$ cat src/rtl/cart_bus_arbiter.sv
// Arbitrates console cartridge reads against loader writes onto one memory port; optional timeout via CART_ARB_TIMEOUT_EN.
// Latency: console start to mem_req is 2 cycles; mem_ack to rd_valid/ld_ack is 1 cycle.
// Backpressure: mem_req is held until mem_ack; ld_req is held by the loader until ld_ack.
module cart_bus_arbiter #(
    parameter int ADDR_W = 21,
    parameter int DATA_W = 16
) (
    input  logic              MCLK,
    input  logic              SRES,
    input  logic              cs_n,
    input  logic              oe_n,
    input  logic [ADDR_W-1:0] addr,
    output logic [DATA_W-1:0] rd_data,
    output logic              rd_valid,
    input  logic              ld_req,
    input  logic [ADDR_W-1:0] ld_addr,
    input  logic [DATA_W-1:0] ld_data,
    output logic              ld_ack,
    output logic              mem_req,
    output logic              mem_we,
    output logic [ADDR_W-1:0] mem_addr,
    output logic [DATA_W-1:0] mem_wdata,
    input  logic [DATA_W-1:0] mem_rdata,
    input  logic              mem_ack,
    output logic              busy,
    output logic              err,
    input  logic              err_clr
);

    typedef enum logic [1:0] {S_IDLE, S_CART, S_LOAD, S_HOLD} state_t;

    state_t            r_state;
    state_t            w_next;
    logic              r_strobe_q;
    logic              r_cart_pend;
    logic [ADDR_W-1:0] r_cart_addr;
    logic              r_abort;
    logic              w_strobe;
    logic              w_start;
    logic              w_keep;
    logic              w_tmo;

    assign w_strobe = ~(cs_n | oe_n);
    assign w_start  = w_strobe & ~r_strobe_q;
    assign w_keep   = w_strobe & ~r_abort;
    assign busy     = (r_state != S_IDLE);

`ifdef CART_ARB_TIMEOUT_EN
    logic [7:0] r_tmo_cnt;
    logic       r_err;

    // Fires on the edge where the counter would reach 255, so mem_req is high for exactly 255 cycles.
    assign w_tmo = ((r_state == S_CART) || (r_state == S_LOAD)) & mem_req & ~mem_ack
                   & (r_tmo_cnt == 8'd254);
    assign err   = r_err;

    always_ff @(posedge MCLK or negedge SRES) begin
        if (!SRES) begin
            r_tmo_cnt <= 8'd0;
            r_err     <= 1'b0;
        end else begin
            if (r_state == S_IDLE)
                r_tmo_cnt <= 8'd0;
            else if (mem_req && !mem_ack)
                r_tmo_cnt <= r_tmo_cnt + 8'd1;
            if (w_tmo)
                r_err <= 1'b1;
            else if (err_clr)
                r_err <= 1'b0;
        end
    end
`else
    logic w_unused_err_clr;

    assign w_tmo            = 1'b0;
    assign err              = 1'b0;
    assign w_unused_err_clr = err_clr;
`endif

    always_ff @(posedge MCLK or negedge SRES) begin
        if (!SRES)
            r_state <= S_IDLE;
        else
            r_state <= w_next;
    end

    always_comb begin
        w_next = r_state;
        case (r_state)
            // A start seen this cycle is not yet in cart_pend; holding off the loader lets CART win a tie.
            S_IDLE: begin
                if (r_cart_pend)
                    w_next = S_CART;
                else if (ld_req && !w_start)
                    w_next = S_LOAD;
            end
            S_CART: begin
                if (mem_ack)
                    w_next = w_keep ? S_HOLD : S_IDLE;
                else if (w_tmo)
                    w_next = S_HOLD;
            end
            S_LOAD: begin
                if (mem_ack || w_tmo)
                    w_next = S_IDLE;
            end
            S_HOLD: begin
                if (!w_strobe)
                    w_next = S_IDLE;
            end
            default: w_next = S_IDLE;
        endcase
    end

    always_ff @(posedge MCLK or negedge SRES) begin
        if (!SRES) begin
            r_strobe_q  <= 1'b0;
            r_cart_pend <= 1'b0;
            r_cart_addr <= '0;
            r_abort     <= 1'b0;
            mem_req     <= 1'b0;
            mem_we      <= 1'b0;
            mem_addr    <= '0;
            mem_wdata   <= '0;
            rd_data     <= '0;
            rd_valid    <= 1'b0;
            ld_ack      <= 1'b0;
        end else begin
            r_strobe_q <= w_strobe;
            ld_ack     <= 1'b0;

            if (r_state == S_IDLE && r_cart_pend)
                r_cart_pend <= 1'b0;
            if (w_start) begin
                r_cart_addr <= addr;
                r_cart_pend <= 1'b1;
            end

            // Remembers a strobe drop anywhere in CART so a later re-strobe cannot revive stale data.
            if (r_state == S_IDLE)
                r_abort <= 1'b0;
            else if (r_state == S_CART && !w_strobe)
                r_abort <= 1'b1;

            case (r_state)
                S_IDLE: begin
                    if (w_next == S_CART) begin
                        mem_req  <= 1'b1;
                        mem_we   <= 1'b0;
                        mem_addr <= r_cart_addr;
                    end else if (w_next == S_LOAD) begin
                        mem_req   <= 1'b1;
                        mem_we    <= 1'b1;
                        mem_addr  <= ld_addr;
                        mem_wdata <= ld_data;
                    end
                end
                S_CART: begin
                    if (mem_ack) begin
                        mem_req <= 1'b0;
                        if (w_keep) begin
                            rd_data  <= mem_rdata;
                            rd_valid <= 1'b1;
                        end
                    end else if (w_tmo) begin
                        mem_req  <= 1'b0;
                        rd_data  <= '1;
                        rd_valid <= 1'b1;
                    end
                end
                S_LOAD: begin
                    if (mem_ack || w_tmo) begin
                        mem_req <= 1'b0;
                        ld_ack  <= 1'b1;
                    end
                end
                S_HOLD: begin
                    if (!w_strobe)
                        rd_valid <= 1'b0;
                end
                default: ;
            endcase
        end
    end

endmodule

$ cat config.mk
export PLATFORM = asap7
export DESIGN_NAME = cart_bus_arbiter
export DESIGN_NICKNAME = d
export VERILOG_FILES = /design/src/rtl/cart_bus_arbiter.sv
export SDC_FILE = /design/constraint.sdc
export NUM_CORES = 1
export LEC_CHECK = 0
export BUFFER_PORTS_ARGS = -buffer_cell BUFx2_ASAP7_75t_R
export CORE_MARGIN = 1
export CORE_UTILIZATION = 47
export CORNER = BC
export CTS_CLUSTER_DIAMETER = 40
export DETAILED_ROUTE_END_ITERATION = 10
export GPL_ROUTABILITY_DRIVEN = 0
export GPL_TIMING_DRIVEN = 0
export PLACE_DENSITY = 0.74
export SETUP_SLACK_MARGIN = 5.0
export SYNTH_ARGS = -nofsm -noshare
export SYNTH_HDL_FRONTEND = slang
export SYNTH_SLANG_ARGS = --single-unit
$ cat constraint.sdc
# times in ps, capacitances in fF
create_clock -name MCLK -period 150 [get_ports MCLK]
set_input_delay 7.5 -clock MCLK [delete_from_list [all_inputs] [get_ports MCLK]]
set_output_delay 7.5 -clock MCLK [all_outputs]
set_load 2 [all_outputs]
$ cat asap7_excerpts/config.mk
# From asap7/config.mk (excerpt)
# The design's config.mk overrides what is set with ?=.
export DONT_USE_CELLS          = *x1p*_ASAP7* *xp*_ASAP7*
export DONT_USE_CELLS          += SDF* ICG*
export PLACE_DENSITY ?= 0.60
export MIN_ROUTING_LAYER       ?= M2
export MIN_CLK_ROUTING_LAYER   ?= M4
export MAX_ROUTING_LAYER       ?= M7
$ cat asap7_excerpts/tech.lef
# From asap7/lef/asap7_tech_1x_201209.lef (excerpt)
LAYER M2
  TYPE ROUTING ;
  DIRECTION HORIZONTAL ;
  WIDTH 0.018 ;
  PITCH 0.045 0.036 ;
END M2
LAYER M3
  TYPE ROUTING ;
  DIRECTION VERTICAL ;
  PITCH 0.036 ;
  WIDTH 0.018 ;
END M3
LAYER M4
  TYPE ROUTING ;
  DIRECTION HORIZONTAL ;
  PITCH 0.048 ;
  WIDTH 0.024 ;
END M4
LAYER M5
  TYPE ROUTING ;
  DIRECTION VERTICAL ;
  PITCH 0.048 ;
  WIDTH 0.024 ;
END M5
LAYER M6
  TYPE ROUTING ;
  DIRECTION HORIZONTAL ;
  PITCH 0.064 ;
  WIDTH 0.032 ;
END M6
LAYER M7
  TYPE ROUTING ;
  DIRECTION VERTICAL ;
  PITCH 0.064 ;
  WIDTH 0.032 ;
  TYPE ROUTING ;
  DIRECTION VERTICAL ;
END M7
# From asap7/lef/asap7sc7p5t_28_R_1x_220121a.lef (excerpt)
SITE asap7sc7p5t
  CLASS CORE ;
  SIZE 0.054 BY 0.270 ;
END asap7sc7p5t
$ cat asap7_excerpts/setRC.tcl
# From asap7/setRC.tcl (excerpt)
# Resistance in kohm and capacitance in fF, per um of wire. Final timing uses extracted values instead.
set_layer_rc -layer M2 -resistance 4.62311E-02 -capacitance 1.84542E-01
set_layer_rc -layer M3 -resistance 3.63251E-02 -capacitance 1.53955E-01
set_layer_rc -layer M4 -resistance 2.03083E-02 -capacitance 1.89434E-01
set_layer_rc -layer M5 -resistance 1.93005E-02 -capacitance 1.71593E-01
set_layer_rc -layer M6 -resistance 1.18619E-02 -capacitance 1.76146E-01
set_layer_rc -layer M7 -resistance 1.25311E-02 -capacitance 1.47030E-01
set_wire_rc -signal -resistance 3.23151E-02 -capacitance 1.73323E-01
set_wire_rc -clock -resistance 5.13971E-02 -capacitance 1.44549E-01
$ cat asap7_excerpts/cells.lib
/* Parts of the Liberty data used for synthesis and timing (excerpt, values as in the source).
   Cells: for some kinds of gate, the type with the most total area after synthesis of run 1. Some
   cells of the worst setup path after layout of run 1 are included. Some of that path's arcs have
   their delay table, with only the index points near the path's slews and loads. Where several
   tables fit an arc's edges, the slowest sets its delay; tables that set no delay on this path are
   left out. The other tables are samples, cut to their first index points. All files have the units
   and conditions of the first. Other cells, attributes and tables are omitted. */
/* asap7/lib/NLDM/asap7sc7p5t_AO_RVT_FF_nldm_211120.lib.gz */
library (asap7sc7p5t_AO_RVT_FF_nldm_211120) {
  delay_model : table_lookup;
  capacitive_load_unit (1,ff);
  leakage_power_unit : "1pW";
  time_unit : "1ps";
  voltage_unit : "1V";
  input_threshold_pct_fall : 50;
  input_threshold_pct_rise : 50;
  nom_temperature : 0;
  nom_voltage : 0.77;
  output_threshold_pct_fall : 50;
  output_threshold_pct_rise : 50;
  slew_lower_threshold_pct_fall : 10;
  slew_lower_threshold_pct_rise : 10;
  slew_upper_threshold_pct_fall : 90;
  slew_upper_threshold_pct_rise : 90;
  operating_conditions (PVT_0P77V_0C) {
    process : 1;
    temperature : 0;
    voltage : 0.77;
  }
  lu_table_template (delay_template_7x7_x1) {
    variable_1 : input_net_transition;
    variable_2 : total_output_net_capacitance;
  }
  cell (AO211x2_ASAP7_75t_R) {
    area : 0.23328;
    pin (Y) {
      direction : output;
      function : "(A1 * A2) + (B) + (C)";
      timing () {
        related_pin : "B";
        timing_sense : positive_unate;
        timing_type : combinational;
        when : "(A1 * !A2 * !C)";
        cell_fall (delay_template_7x7_x1) {
          index_1 ("5, 10");
          index_2 ("2.88, 5.76, 11.52, 23.04");
          values ( \
            "19.4275, 23.552, 30.7974, 44.4207", \
            "20.5558, 24.6892, 31.9429, 45.5718" \
          );
        }
      }
    }
    pin (A1) {
      direction : input;
      capacitance : 0.99904;
    }
    pin (A2) {
      direction : input;
      capacitance : 0.946684;
    }
    pin (B) {
      direction : input;
      capacitance : 0.903784;
    }
    pin (C) {
      direction : input;
      capacitance : 0.944065;
    }
  }
  cell (AOI22x1_ASAP7_75t_R) {
    area : 0.1458;
    leakage_power () {
      value : 122.703;
    }
    pin (Y) {
      direction : output;
      function : "(!A1 * !B1) + (!A1 * !B2) + (!A2 * !B1) + (!A2 * !B2)";
    }
    pin (A1) {
      direction : input;
      capacitance : 1.19891;
    }
    pin (A2) {
      direction : input;
      capacitance : 1.33496;
    }
    pin (B1) {
      direction : input;
      capacitance : 1.10319;
    }
    pin (B2) {
      direction : input;
      capacitance : 1.24856;
    }
  }
}
/* asap7/lib/NLDM/asap7sc7p5t_INVBUF_RVT_FF_nldm_220122.lib.gz */
library (asap7sc7p5t_INVBUF_RVT_FF_nldm_211120) {
  lu_table_template (delay_template_7x7_x1) {
    variable_1 : input_net_transition;
    variable_2 : total_output_net_capacitance;
  }
  cell (BUFx6f_ASAP7_75t_R) {
    area : 0.1458;
    pin (Y) {
      direction : output;
      function : "A";
      timing () {
        related_pin : "A";
        timing_sense : positive_unate;
        timing_type : combinational;
        cell_rise (delay_template_7x7_x1) {
          index_1 ("10, 20");
          index_2 ("5.76, 11.52");
          values ( \
            "14.4453, 17.3573", \
            "17.0001, 19.9247" \
          );
        }
      }
    }
    pin (A) {
      direction : input;
      capacitance : 1.33316;
    }
  }
  cell (INVx6_ASAP7_75t_R) {
    area : 0.11664;
    pin (Y) {
      direction : output;
      function : "!A";
      timing () {
        related_pin : "A";
        timing_sense : negative_unate;
        timing_type : combinational;
        cell_fall (delay_template_7x7_x1) {
          index_1 ("10, 20");
          index_2 ("5.76, 11.52");
          values ( \
            "6.56404, 9.11547", \
            "8.30547, 11.6861" \
          );
        }
      }
    }
    pin (A) {
      direction : input;
      capacitance : 3.86653;
    }
  }
}
/* asap7/lib/NLDM/asap7sc7p5t_OA_RVT_FF_nldm_211120.lib.gz */
library (asap7sc7p5t_OA_RVT_FF_nldm_211120) {
  lu_table_template (delay_template_7x7_x1) {
    variable_1 : input_net_transition;
    variable_2 : total_output_net_capacitance;
  }
  power_lut_template (power_template_7x7_x1) {
    variable_1 : input_transition_time;
    variable_2 : total_output_net_capacitance;
  }
  cell (OA21x2_ASAP7_75t_R) {
    area : 0.10206;
    leakage_power () {
      value : 118.393;
    }
    pin (Y) {
      direction : output;
      function : "(A1 * B) + (A2 * B)";
      timing () {
        related_pin : "B";
        timing_sense : positive_unate;
        timing_type : combinational;
        when : "(A1 * !A2)";
        cell_rise (delay_template_7x7_x1) {
          index_1 ("5, 10, 20, 40");
          index_2 ("1.44, 2.88");
          values ( \
            "16.2206, 18.7715", \
            "17.1387, 19.688", \
            "18.9316, 21.4773", \
            "21.713, 24.3251" \
          );
        }
      }
      internal_power () {
        related_pin : "B";
        when : "(!A1 * A2)";
        rise_power (power_template_7x7_x1) {
          index_1 ("5, 10");
          index_2 ("1.44, 2.88, 5.76");
          values ( \
            "0.2211, 0.231332, 0.242734", \
            "0.215092, 0.224645, 0.236653" \
          );
        }
      }
    }
    pin (A1) {
      direction : input;
      capacitance : 0.618357;
    }
    pin (A2) {
      direction : input;
      capacitance : 0.64849;
    }
    pin (B) {
      direction : input;
      capacitance : 0.636321;
    }
  }
}
/* asap7/lib/NLDM/asap7sc7p5t_SIMPLE_RVT_FF_nldm_211120.lib.gz */
library (asap7sc7p5t_SIMPLE_RVT_FF_nldm_250407) {
  lu_table_template (delay_template_7x7) {
    variable_1 : input_net_transition;
    variable_2 : total_output_net_capacitance;
  }
  cell (AND2x4_ASAP7_75t_R) {
    area : 0.1458;
    pin (Y) {
      direction : output;
      function : "(A * B)";
      timing () {
        related_pin : "B";
        timing_sense : positive_unate;
        timing_type : combinational;
        cell_rise (delay_template_7x7) {
          index_1 ("10, 20");
          index_2 ("2.88, 5.76, 11.52");
          values ( \
            "15.5063, 17.9984, 22.314", \
            "18.0845, 20.5913, 24.9055" \
          );
        }
      }
    }
    pin (A) {
      direction : input;
      capacitance : 1.12829;
    }
    pin (B) {
      direction : input;
      capacitance : 1.0873;
    }
  }
  cell (NAND2x1_ASAP7_75t_R) {
    area : 0.08748;
    cell_leakage_power : 73.0228;
    leakage_power () {
      value : 73.0228;
    }
    pin (Y) {
      direction : output;
      function : "(!A) + (!B)";
      timing () {
        related_pin : "B";
        timing_sense : negative_unate;
        timing_type : combinational;
        cell_rise (delay_template_7x7) {
          index_1 ("10, 20, 40");
          index_2 ("0.72, 1.44, 2.88");
          values ( \
            "7.80387, 9.91639, 13.8902", \
            "10.0462, 12.84, 17.2648", \
            "13.3297, 16.99, 22.7989" \
          );
        }
      }
    }
    pin (A) {
      direction : input;
      capacitance : 1.07898;
    }
    pin (B) {
      direction : input;
      capacitance : 1.08055;
    }
  }
  cell (NOR2x1_ASAP7_75t_R) {
    area : 0.08748;
    cell_leakage_power : 45.8729;
    leakage_power () {
      value : 45.8729;
    }
    pin (Y) {
      direction : output;
      function : "(!A * !B)";
    }
    pin (A) {
      direction : input;
      capacitance : 1.08944;
    }
    pin (B) {
      direction : input;
      capacitance : 1.10419;
    }
  }
}
/* asap7/lib/NLDM/asap7sc7p5t_SEQ_RVT_FF_nldm_220123.lib */
library (asap7sc7p5t_SEQ_RVT_FF_nldm_220123) {
  power_lut_template (passive_power_template_7x1) {
    variable_1 : input_transition_time;
  }
  cell (DFFASRHQNx1_ASAP7_75t_R) {
    area : 0.37908;
    leakage_power () {
      value : 190.671;
    }
    pin (QN) {
      direction : output;
      function : "IQN";
    }
    pin (CLK) {
      direction : input;
      capacitance : 0.503152;
      internal_power () {
        when : "(!D * !RESETN * !SETN * !QN)";
        rise_power (passive_power_template_7x1) {
          index_1 ("5, 10, 20");
          values ( \
            "0.3345, 0.32966, 0.324972" \
          );
        }
      }
    }
    pin (D) {
      direction : input;
      capacitance : 0.623429;
    }
    pin (RESETN) {
      direction : input;
      capacitance : 0.802909;
    }
    pin (SETN) {
      direction : input;
      capacitance : 1.16446;
    }
    ff (IQN,IQNN) {
      clear : "!SETN";
      clocked_on : "CLK";
      next_state : "!D";
      preset : "!RESETN";
    }
  }
}
After elaboration in Yosys (flattened, before gate mapping)
Index checks and enable logic that the tools add are counted.

Mux-type cells: 26. Multipliers: 0. Bitwise gates (word level): 7. Div/mod/pow operators: 0. $lt $le $gt $ge: 0. Equality and inequality tests: 10. Reduce and logical (&&, ||, !) cells: 17. Add/sub/neg operators: 0. Shift-type cells: 0.

Operators by type and width (number): 2-to-1 mux 21 bit (2); 2-to-1 mux 16 bit (2); 2-to-1 mux 1 bit (13); 2-to-1 mux 2 bit (6); nonzero test 2 bit (5); AND reduction 3 bit (3); case mux 2 bit (4 select lines) (1); == test 2 bit, second input constant (3); != test 2 bit, second input constant (3); == test 2 x 1 -> 1 bit, second input constant (2); NOT 1 bit (4); case mux 1 bit (2 select lines) (2); AND reduction 4 bit (1); logical AND 1 bit (3); != test 3 x 1 -> 1 bit, second input constant (1); nonzero test 3 bit (1); AND 1 bit (2); logical NOT 2 bit (1); != test 2 x 1 -> 1 bit, second input constant (1); AND reduction 2 bit (1); OR reduction 2 bit (1); logical NOT 1 bit (1); OR 1 bit (1).

Bits in latches: 0. Memories kept: 0. Bits in registers: 83. Memory bits (read-only): 0. Output and inout bits: 59. Logic and storage cells: 72. RAM bits: 0.

Longest topological paths before layout
Gate-level depths: netlist of run 1.

Depth after elaboration: 12. Gate-level depth with buffers: 7. Depth with buffers taken out: 5.

Worst setup path after synthesis of run 1
No wires, ideal clock.

Kind: register to register. From: register r_state[1]. To: register mem_addr[12]. Arrival time: 151.2 ps. Stages on the path, launching flop included: 6. Buffers on the path: 1. Setup time: 15.4 ps. Data required time: 134.6 ps. Path slack: -16.6 ps. Path through: DFFASRHQNx1 > INVx1 > AO211x2 > BUFx3 > NAND2x1 > AOI22x1.

Cells in the longest elaborated chain, start to end: 6. Elaborated cells on any way between the ends: 15. Those cells by class: 5 x eq/ne; 7 x mux; 3 x reduce/logical.

RTL lines: start: declaration (line 32) `state_t r_state;`; start signal: assignment (line 84) `r_state <= w_next;`; 2-to-1 mux 2 bit (line 94) `else if (ld_req && !w_start)`; 2-to-1 mux 2 bit (line 92) `if (r_cart_pend)`; case mux 2 bit (4 select lines) (line 89) `case (r_state)`; == test 2 x 1 -> 1 bit or == test 2 bit (tied branches) (line 147, 151); nonzero test 2 bit (no line); AND reduction 2 bit (no line); end signal: assignment (line 150) `mem_addr <= r_cart_addr;`; end signal: assignment (line 154) `mem_addr <= ld_addr;`; end: declaration (line 21) `output logic [ADDR_W-1:0] mem_addr,`.

Parallel ways exist; a longest one is shown, timed or not. A chain may end at the register's enable or synchronous reset.

Worst setup path in the final report of run 1
From: register r_state[0]. To: register mem_wdata[2].

Cells in the longest elaborated chain, start to end: 6. Elaborated cells on any way between the ends: 14. Those cells by class: 5 x eq/ne; 6 x mux; 1 x bitwise; 2 x reduce/logical.

RTL lines: 2-to-1 mux 2 bit (line 94); 2-to-1 mux 2 bit (line 92); case mux 2 bit (4 select lines) (line 89); == test 2 x 1 -> 1 bit (line 147) `if (w_next == S_CART) begin`; NOT 1 bit (no line); AND reduction 3 bit (no line) *; end signal: assignment (line 155) `mem_wdata <= ld_data;`; end: declaration (line 22) `output logic [DATA_W-1:0] mem_wdata,`.

Mark *: on every way between the ends. The rest lies on a longest branch, timed or not.

The excerpt's cells in the synthesized netlist of run 1
Instances and area: DFFASRHQNx1 (number 83, area 31.464 um^2); OA21x2 (number 38, area 3.878 um^2); NAND2x1 (number 39, area 3.412 um^2); NOR2x1 (number 38, area 3.324 um^2); AOI22x1 (number 22, area 3.208 um^2); BUFx6f (number 8, area 1.166 um^2); AO211x2 (number 2, area 0.467 um^2); AND2x4 (number 2, area 0.292 um^2); INVx6 (number 1, area 0.117 um^2); other types (20) (number 132, area 9.827 um^2); all cells (number 365, area 57.154 um^2).

Worst setup path after layout of run 1, arc by arc
Extracted parasitics: loads include the wires, and delays are computed at the effective capacitance, not at the whole load.

Kind: register to register. Launch clock arrival: 46.5 ps.

Arcs: DFFASRHQNx1 (pins CLK to QN, transitions rise to rise, input wire delay 0.0 ps, input transition 18.0 ps, fanout 1, load 1.41 fF, cell delay 44.0 ps, arrival at the output 90.4 ps); BUFx6f (pins A to Y, transitions rise to rise, input wire delay 0.1 ps, input transition 18.1 ps, fanout 5, load 7.08 fF, cell delay 16.9 ps, arrival at the output 107.4 ps); AND2x4 (pins B to Y, transitions rise to rise, input wire delay 0.8 ps, input transition 11.4 ps, fanout 2, load 4.66 fF, cell delay 17.3 ps, arrival at the output 125.6 ps); INVx6 (pins A to Y, transitions rise to fall, input wire delay 0.2 ps, input transition 11.1 ps, fanout 4, load 3.99 fF, cell delay 5.8 ps, arrival at the output 131.6 ps); AO211x2 (pins B to Y, transitions fall to fall, input wire delay 0.4 ps, input transition 6.7 ps, fanout 8, load 8.62 fF, cell delay 26.9 ps, arrival at the output 158.9 ps); BUFx6f (pins A to Y, transitions fall to fall, input wire delay 0.9 ps, input transition 27.2 ps, fanout 5, load 8.61 fF, cell delay 20.1 ps, arrival at the output 179.8 ps); NAND2x1 (pins B to Y, transitions fall to rise, input wire delay 2.3 ps, input transition 14.3 ps, fanout 1, load 0.69 fF, cell delay 8.7 ps, arrival at the output 190.8 ps); OA21x2 (pins B to Y, transitions rise to rise, input wire delay 0.1 ps, input transition 13.3 ps, fanout 1, load 0.73 fF, cell delay 16.5 ps, arrival at the output 207.3 ps).

Arrival time: 207.3 ps. Data required time: 183.6 ps. Path slack: -23.7 ps.

==> impl_metrics.tcl, run 1 <==
set metrics [dict create \
    synth_commonest_cells "83 x DFFASRHQNx1, 62 x INVx1, 39 x NAND2x1" \
    wl_m2_um 488 \
    antenna_cells 0 \
    ant_nets 0 \
    ys_warn_count 1 \
    slew_headroom_pct 0.456 \
    synth_most_common_cell "DFFASRHQNx1" \
    io-pin-count 140 \
    final.setup.tns_ps -1111 \
    slowest_delay_ps 44 \
    worst_slew_pin_slew_ps 319 \
    cts_buffer_depth 2 \
    required_ps 184 \
    crit_slowest_cell "DFFASRHQNx1" \
    cts_root_buf "BUFx4" \
    p_int_mw 2.94 \
    cts_tree "done" \
    slew_violations 0 \
    htree_levels 3 \
    outcome "complete, but fails checks" \
    min_path_type "input pin to asynchronous set/reset pin" \
    nets 932 \
    use_m4_pct 3.83 \
    num_vias 5375 \
    synthesis.area_um2 57.2 \
    core_um2 118 \
    drtIter0Drc 88 \
    dieArea_um2 170 \
    p_per_area_nw_per_um2 48000 \
    grt-busiest-layer "M3" \
    p_leak_nw 51.4 \
    place_worst_setup_slack_ps -32.4 \
    grt_max_degree 84 \
    start_util_pct 48.3 \
    regToRegStartpoint "r_state[0]" \
    clk_transition_reported_paths_ps 18 \
    setup_viol 58 \
    totalWireLength_mm 1.57 \
    grt_pass1_wl_mm 2.21 \
    finalHoldViolations 0 \
    syn_to_final_growth_pct 68.5 \
    wl_m4_um 163 \
    crit_path_cell_trace "BUFx6f -> AND2x4 -> INVx6 -> AO211x2 -> BUFx6f -> NAND2x1 -> OA21x2" \
    r2r_setup_slack_ps -24 \
    drive_above_1_share_pct 59.1 \
    drt_pass1_iterations 4 \
    drc_errors 0 \
    r2r_cells 7 \
    netSwitchingFraction_pct 36.4 \
    maxCapViolations 0 \
    cp_max_fo 8 \
    grt_remaining_overflow 0 \
    synth_top_cell_area_share_pct 55.1 \
    ys_top_cells_by_area "DFFASRHQNx1 55%, OA21x2 6.8%, NAND2x1 6.0%, NOR2x1 5.8%, AOI22x1 5.6%" \
    power_mw 4.62 \
    crit_top_cell "BUFx6f" \
    p_switching_mw 1.68 \
    fin_crit_sh_pct 116 \
    setup_ws_ps -23.7 \
    wl_m3_um 841 \
    grt_pass1_vias 4909 \
    worstReg2RegEnd "mem_wdata[2]" \
    wl_per_cell_um 1.68 \
    synthArstFlopShare_pct 100 \
    combPwrFrac_pct 53.7 \
    path_buf_inv 3 \
    cts_buffers 9 \
    ys_seq_area_share_pct 55.1 \
    synth_ff_type "DFFASRHQNx1" \
    synth.distinct_cells 29 \
    yosysTopAreaCell "DFFASRHQNx1" \
    cp-start-kind "register" \
    grt_use_m3_pct 21.5 \
    rsz0062_at_grt "yes" \
    cpLargestDelayFamily "flip-flops" \
    cp.arrival_ps 207 \
    clock.fmax_ghz 5.76 \
    ys_ff_latch 83 \
    use_m2_pct 20.5 \
    dpl.hpwl_um 865 \
    ir_drop_mv 25.6 \
    die_x_um 13.0 \
    clock_latency_ps 47 \
    clock-sinks 83 \
    grt_usage_pct 10.2 \
    violations "negative setup slack" \
    rows 40 \
    pwr-share-clk_pct 11.9 \
    fin_crit_ps 174 \
    seqPwrFrac_pct 34.4 \
    postSynthCellCount 365 \
    vias_per_cell 5.75 \
    critPathKind "register to register" \
    cp-end-kind "register" \
    fp.dieH_um 13.0 \
    n_fill_cell 476 \
    io_buffer_count 137 \
    finClkSkew_ps 3.08 \
    avgSynthCellArea_um2 0.157 \
]
==> metrics by stage <==
step           utilization, %  cell area, µm²  std cells  hold slack [ps]
2_1_floorplan               -            60.8        447            -9.40
3_3_place_gp             61.8            73.2        664             21.5
3_5_place_dp             61.8            73.2        664             21.7
4_1_cts                  74.3            88.0        837            -25.4
5_1_grt                  81.4            96.3        934             1.30
6_report                 81.4            96.3        934            0.424
==> sequential cells by signal, summed over array words and instances (netlist names) <==
| register | cells |
|---|---|
| ld_ack | 1 |
| mem_addr | 21 |
| mem_req | 1 |
| mem_wdata | 16 |
| mem_we | 1 |
| r_abort | 1 |
| r_cart_addr | 21 |
| r_cart_pend | 1 |
| r_state | 2 |
| r_strobe_q | 1 |
| rd_data | 16 |
| rd_valid | 1 |
==> cells in the final DEF, fill, tap and decap left out, types with 15 or more instances in the layout <==
cell type    count
AOI22x1         22
OA21x2          38
NOR2x1          27
BUFx6f          21
AO21x1          32
BUFx2          369
TIEHIx1         83
INVx1           60
NAND2x1         34
BUFx3           15
DFFASRHQNx1     83
==> cell type report <==
cell class	instances	area [µm²]	share of cell area, %
clock buffer	13	1.68	1.74
tap	80	2.33	2.42
inverter	63	2.89	3.00
tie	84	3.67	3.81
timing repair buffer	393	30.1	31.2
sequential	83	31.5	32.7
multi-input combinational	196	21.2	22.0
buffer	21	2.97	3.09
clock inverter	1	0.0729	0.0757
==> power by group through the flow <==
stage	Sequential [mW]	Combinational, mW	Clock, mW
floorplan	1.56	1.50	0
global placement	1.58	1.98	0
detailed placement	1.59	2.00	0
CTS	1.56	2.33	0.557
global route	1.61	2.58	0.580
finish	1.59	2.48	0.550
==> metal layers <==
metal / part of all wire (%) / up-vias
M7: 0 / -
M2: 31 / 2837
M4: 10 / 96
M5: 5.0 / 3
M1: - / 2043
M6: 0.13 / 0
M3: 53 / 396
==> worst max path at each step <==
stage	to	depth (start not counted)	startpoint
floorplan	mem_addr[12]	5	r_state[1]
global placement	mem_addr[19]	5	r_state[1]
detailed placement	mem_addr[12]	5	r_state[1]
CTS	mem_wdata[2]	7	r_state[0]
global route	mem_addr[4]	7	r_state[1]
finish	mem_wdata[2]	7	r_state[0]
==> cells by family (layout without fill, tap and decap cells) <==
kind of cell	count (synthesis)	after routing	share of synthesized area, %
simple gates	87	87	14.1
compound gates	108	108	20.9
flops	83	83	55.1
other cells	2	84	0.153
buf+inv	84	491	9.49
xor+xnor	1	1	0.281
==> what timing repair did <==
action                     CTS  global route
cloned                       5             3
pin swaps                    9             4
setup endpoints to repair   59            76
hold buffers               140            91
hold endpoints to repair    80            78
setup buffers               14             3
resized for setup           29            28
==> worst reg2reg max path, delay by kind of cell (launching register included) <==
kind	cells	stage delay, ps
AND/OR/NAND/NOR	2	29
buffers and inverters	3	44
flip-flops	1	44
AO/OA/AOI/OAI	2	44
Note: power is estimated with default switching activity, not from simulation.
==> inputs of run 2 (changes only) <==
CORE_UTILIZATION = 28   (was 47)
MAX_ROUTING_LAYER = M5   (was unset)
PLACE_DENSITY = 0.46   (was 0.74)
clock period = 195 ps   (was 150 ps; I/O delays follow)
==> run 2 against run 1 <==
Global-route usage down 1.9 points. Via count down 8.3%. Critical path type unchanged. The flow now finishes without violations. Critical path depth down 1. Combinational power down 30%. Sequential power down 25%. Core utilization down 35 points.
==> impl_metrics.tcl, run 2 (synthesis results as in run 1) <==
set metrics [dict create \
    cp_max_fo 10 \
    place_area_um2 73.8 \
    cts_buffer_depth 2 \
    p_leak_nw 45.6 \
    num_vias 4930 \
    die_x_um 16.3 \
    n_fill_cell 1123 \
    grt_usage_pct 8.28 \
    slew_violations 0 \
    totalWireLength_mm 1.39 \
    drc_errors 0 \
    clock.fmax_ghz 5.45 \
    rsz0062_at_grt "no" \
    ant_nets 0 \
    drt_pass1_iterations 3 \
    regToRegStartpoint "r_state[0]" \
    rows 52 \
    critPathKind "register to register" \
    core_um2 200 \
    vias_per_cell 5.27 \
    worstReg2RegEnd "rd_data[9]" \
    grt_remaining_overflow 0 \
    cts_tree "done" \
    grt_pass1_wl_mm 2.18 \
    setup_viol 0 \
    cp.arrival_ps 218 \
    fin_crit_ps 184 \
    syn_to_final_growth_pct 61.6 \
    ir_drop_mv 8.61 \
    endpoint "rd_data[9]" \
    htree_levels 3 \
    required_ps 229 \
    drive_above_1_share_pct 55.8 \
    wl_per_cell_um 1.48 \
    fin_crit_sh_pct 94.1 \
    io_buffer_count 137 \
    clk_transition_reported_paths_ps 19 \
    start_util_pct 28.6 \
    slew_headroom_pct 0.209 \
    min_path_type "input pin to register" \
    postCtsResizedCells 0 \
    reg.largest.list "mem_addr: 21 flops, r_cart_addr: 21 flops" \
    final_common_cell "BUFx2" \
    clock_latency_ps 48 \
    most-common-layout-cells "373 x BUFx2, 83 x DFFASRHQNx1, 83 x TIEHIx1, 62 x INVx1, 39 x NAND2x1" \
    r2r_cells 6 \
    nets 907 \
    antenna_cells 0 \
    final_area_um2 92.3 \
    cts_buffers 9 \
    finClkSkew_ps 2.79 \
    utilization_pct 46.1 \
    cp-start-kind "register" \
    clock-sinks 83 \
    cts_root_buf "BUFx4" \
    fp.dieH_um 16.3 \
    grt_pass1_vias 4735 \
    outcome "complete, no violations" \
    drtIter0Drc 104 \
    dpl.hpwl_um 940 \
    worst_slew_pin_slew_ps 319 \
    io-pin-count 140 \
    grt_max_degree 84 \
    p_per_area_nw_per_um2 36400 \
    final.setup.tns_ps 0 \
    cp-end-kind "register" \
    finalHoldViolations 0 \
    dieArea_um2 265 \
    crit_start "r_state[0]" \
    maxCapViolations 0 \
    r2r_setup_slack_ps 11 \
]
==> run 2: cell types whose count changed in the layout (fill, tap and decap cells not counted), moves of 3 or more <==
cell | before | now
BUFx12f | 5 | 2
BUFx2 | 369 | 373
BUFx3 | 15 | 8
BUFx4f | 4 | 0
BUFx6f | 21 | 8
NAND2x1 | 34 | 39
NAND2x2 | 6 | 1
NOR2x1 | 27 | 38
NOR2x2 | 12 | 1
==> run 2: routing by layer <==
layer | track usage, % | routed length, µm | part of all wire [%] | vias up
M7 | - | 0 | 0 | -
M3 | 13.3 | 687 | 50 | 219
M4 | 2.35 | 88 | 6.3 | 92
M5 | 2.69 | 80 | 5.8 | 0
M2 | 12.7 | 530 | 38 | 2624
M6 | - | 0 | 0 | 0
M1 | - | - | - | 1995
==> run 2: power breakdown <==
group | total [mW] | leakage, nW | switching [mW] | internal, mW
combinational | 1.74 | 34.3 | 0.807 | 0.932
sequential | 1.20 | 9.95 | 0.196 | 1.00
clock | 0.419 | 1.33 | 0.229 | 0.190
total | 3.36 | 45.6 | 1.23 | 2.13
==> run 2: critical path, cell delays in order (launching register included) <==
cell and delay (ps):
DFFASRHQNx1 44, BUFx6f 18, INVx1 13, AND5x2 38
BUFx3 24, AO21x2 18, BUFx2 12
==> run 2: repair_timing <==
| action | in CTS | in global routing |
|---|---|---|
| hold endpoints to repair | 80 | 42 |
| hold buffers | 144 | 86 |
| endpoints found under the setup margin | 0 | 21 |
| setup buffers | 0 | 1 |
==> run 2: worst min-delay path by stage <==
| stage | from | end | slack [ps] | depth (start not counted) |
|---|---|---|---|---|
| after floorplan | SRES | ld_ack | -7 | 0 |
| after CTS | ld_addr[20] | mem_addr[20] | -27 | 3 |
| after global placement | addr[19] | r_cart_addr[19] | 25 | 2 |
| final | ld_addr[1] | mem_addr[1] | 1 | 5 |
| after detailed placement | addr[18] | r_cart_addr[18] | 25 | 2 |
| after global routing | ld_addr[1] | mem_addr[1] | 0.08 | 5 |
==> run 2: stage by stage <==
step | setup slack (ps) | power, mW | instances | hold slack [ps]
final | 11.5 | 3.36 | 935 | 1.46
after global placement | 11.9 | 2.76 | 688 | 24.5
after detailed placement | 10.5 | 2.77 | 688 | 24.8
after CTS | 7.91 | 3.33 | 848 | -26.9
after global routing | 5.49 | 3.49 | 935 | 0.0773
after floorplan | 28.4 | 2.35 | 447 | -7.15
==> run 2: cell type report <==
type	count	area, µm²	share of cell area, %
tie	84	3.67	3.98
clock buffer	13	1.47	1.59
inverter	63	2.83	3.06
sequential	83	31.5	34.1
buffer	21	2.60	2.81
clock inverter	3	0.248	0.268
tap	104	3.03	3.28
timing repair buffer	368	26.8	29.1
multi-input combinational	196	20.2	21.9
==> inputs of run 3 (changes only) <==
BUFFER_PORTS_ARGS = unset   (was -buffer_cell BUFx2_ASAP7_75t_R)
DONT_BUFFER_PORTS = 1   (was unset)
PLACE_DENSITY = 0.4   (was 0.46)
REMOVE_ABC_BUFFERS = 1   (was unset)
==> run 3 against run 2 <==
The run now ends with negative hold slack unresolved. Worst setup slack better by 1.1 ps. Die area stayed put. Routed wire length is 11% higher.
==> impl_metrics.tcl, run 3 (synthesis results as in run 1) <==
set metrics [dict create \
    drt_pass1_iterations 3 \
    fp.dieH_um 16.3 \
    final_common_cell "BUFx2" \
    wl_m3_um 709 \
    p_per_area_nw_per_um2 37200 \
    crit_slowest_cell "DFFASRHQNx1" \
    cts_buffer_depth 2 \
    grt_pass1_vias 4078 \
    dieArea_um2 265 \
    rsz0062_at_grt "no" \
    slew_violations 0 \
    p_leak_nw 39.2 \
    antenna_cells 0 \
    final.setup.tns_ps 0 \
    fin_crit_sh_pct 93.6 \
    finClkSkew_ps 3.73 \
    dpl.cell_count 530 \
    multi_input_area_um2 21.8 \
    slew_headroom_pct 60.8 \
    start_util_pct 28.6 \
    critPathKind "register to register" \
    ir_drop_mv 7.83 \
    grt_pass1_wl_mm 2.19 \
    reg.largest.list "mem_addr: 21 flops, r_cart_addr: 21 flops" \
    totalWireLength_mm 1.53 \
    grt_remaining_overflow 0 \
    use_m2_pct 15.8 \
    clock-sinks 83 \
    path_buf_inv 2 \
    cts_root_buf "BUFx4" \
    cts_buffers 9 \
    n_fill_cell 1003 \
    cp.arrival_ps 228 \
    grt_usage_pct 8.71 \
    vias_per_cell 5.74 \
    seqCellArea_um2 31.5 \
    min_path_type "input pin to register" \
    cpLargestDelayFamily "simple AND/OR/NAND/NOR gates" \
    grt-busiest-layer "M2" \
    cts_tree "done" \
    drive_above_1_share_pct 48.7 \
    htree_levels 3 \
    clock.fmax_ghz 5.48 \
    drtIter0Drc 58 \
    cp-end-kind "register" \
    syn_to_final_growth_pct 47.7 \
    worst_slew_pin_slew_ps 125 \
    outcome "complete, but fails checks" \
    use_m4_pct 2.41 \
    whs_ps -17.1 \
    ant_nets 0 \
    num_vias 4681 \
    io-pin-count 140 \
    io_buffer_count 0 \
    core_um2 200 \
    required_ps 241 \
    clk_transition_reported_paths_ps 22 \
    die_x_um 16.3 \
    violations "negative hold slack" \
    grt_max_degree 84 \
    crit_path_cell_trace "INVx2 -> AND5x2 -> NOR2x1 -> AO21x1 -> BUFx2" \
    drc_errors 0 \
    cp-start-kind "register" \
    dpl.hpwl_um 772 \
    most-common-layout-cells "249 x BUFx2, 83 x DFFASRHQNx1, 83 x TIEHIx1, 60 x INVx1, 39 x NAND2x1" \
    fin_cells 815 \
    rows 52 \
    slowest_delay_ps 55 \
    setup_viol 0 \
    wl_m2_um 644 \
    wl_per_cell_um 1.88 \
    wl_m4_um 112 \
    fin_crit_ps 182 \
    nets 787 \
    cp_max_fo 16 \
    maxCapViolations 0 \
    finalHoldViolations 44 \
    clock_latency_ps 49 \
    grt_use_m3_pct 12.4 \
]
[run 3: area by class of cell]
class / instances / area share, %
well taps: 104 / 3.59
flip-flops and latches: 83 / 37.3
clock buffers: 10 / 1.30
clock inverters: 6 / 0.898
repair buffers: 262 / 23.4
tie cells: 84 / 4.35
inverters: 63 / 3.39
multi-input cells: 203 / 25.8
[run 3: worst paths after layout]
check	depth (start not counted)	to	start	slack, ps
max	5	rd_data[14]	r_state[0]	13
min	3	r_cart_addr[5]	addr[5]	-17
max in group asynchronous	4	r_cart_addr[17]	SRES	149
min in group asynchronous	4	mem_wdata[10]	SRES	7
min reg2reg	1	mem_addr[1]	mem_addr[1]	38
max reg2reg	5	rd_data[14]	r_state[0]	13
[run 3: what timing repair did]
action                     4_1_cts  5_1_grt
cloned                           7        0
pin swaps                        3        1
setup buffers                    6        5
hold endpoints to repair       164       74
hold buffers                   114      137
setup endpoints to repair       57        4
[run 3: metal layers]
layer / vias to the layer above / part of all wire, %
M1: 1779 / -
M3: 231 / 46
M2: 2598 / 42
M6: 0 / 0
M7: - / 0
M4: 73 / 7.3
M5: 0 / 4.4
[run 3: tightest hold or removal path, delay by kind of cell]
kind,cells,cell delay (ps)
AOI/OAI and AO/OA,1,14
buffers and inverters,2,23
[run 3: through the flow]
step | instance area [µm²] | power (mW) | utilization (%) | hold WS, ps | worst slack, ps
4_1_cts | 73.8 | 3.00 | 36.9 | -30.1 | 7.62
5_1_grt | 84.4 | 3.27 | 42.2 | -19.9 | 8.45
6_report | 84.4 | 3.14 | 42.2 | -17.1 | 12.6
3_3_place_gp | 61.2 | 2.40 | 30.6 | -3.66 | -59.3
3_5_place_dp | 61.2 | 2.41 | 30.6 | 0.709 | -60.7
2_1_floorplan | 58.1 | 2.25 | - | -7.15 | -25.9
[run 3: where the power goes]
part,switching [mW],total [mW],internal (mW)
Combinational,0.803,1.53,0.726
Clock,0.254,0.410,0.156
Sequential,0.198,1.20,1.00
Total,1.26,3.14,1.88
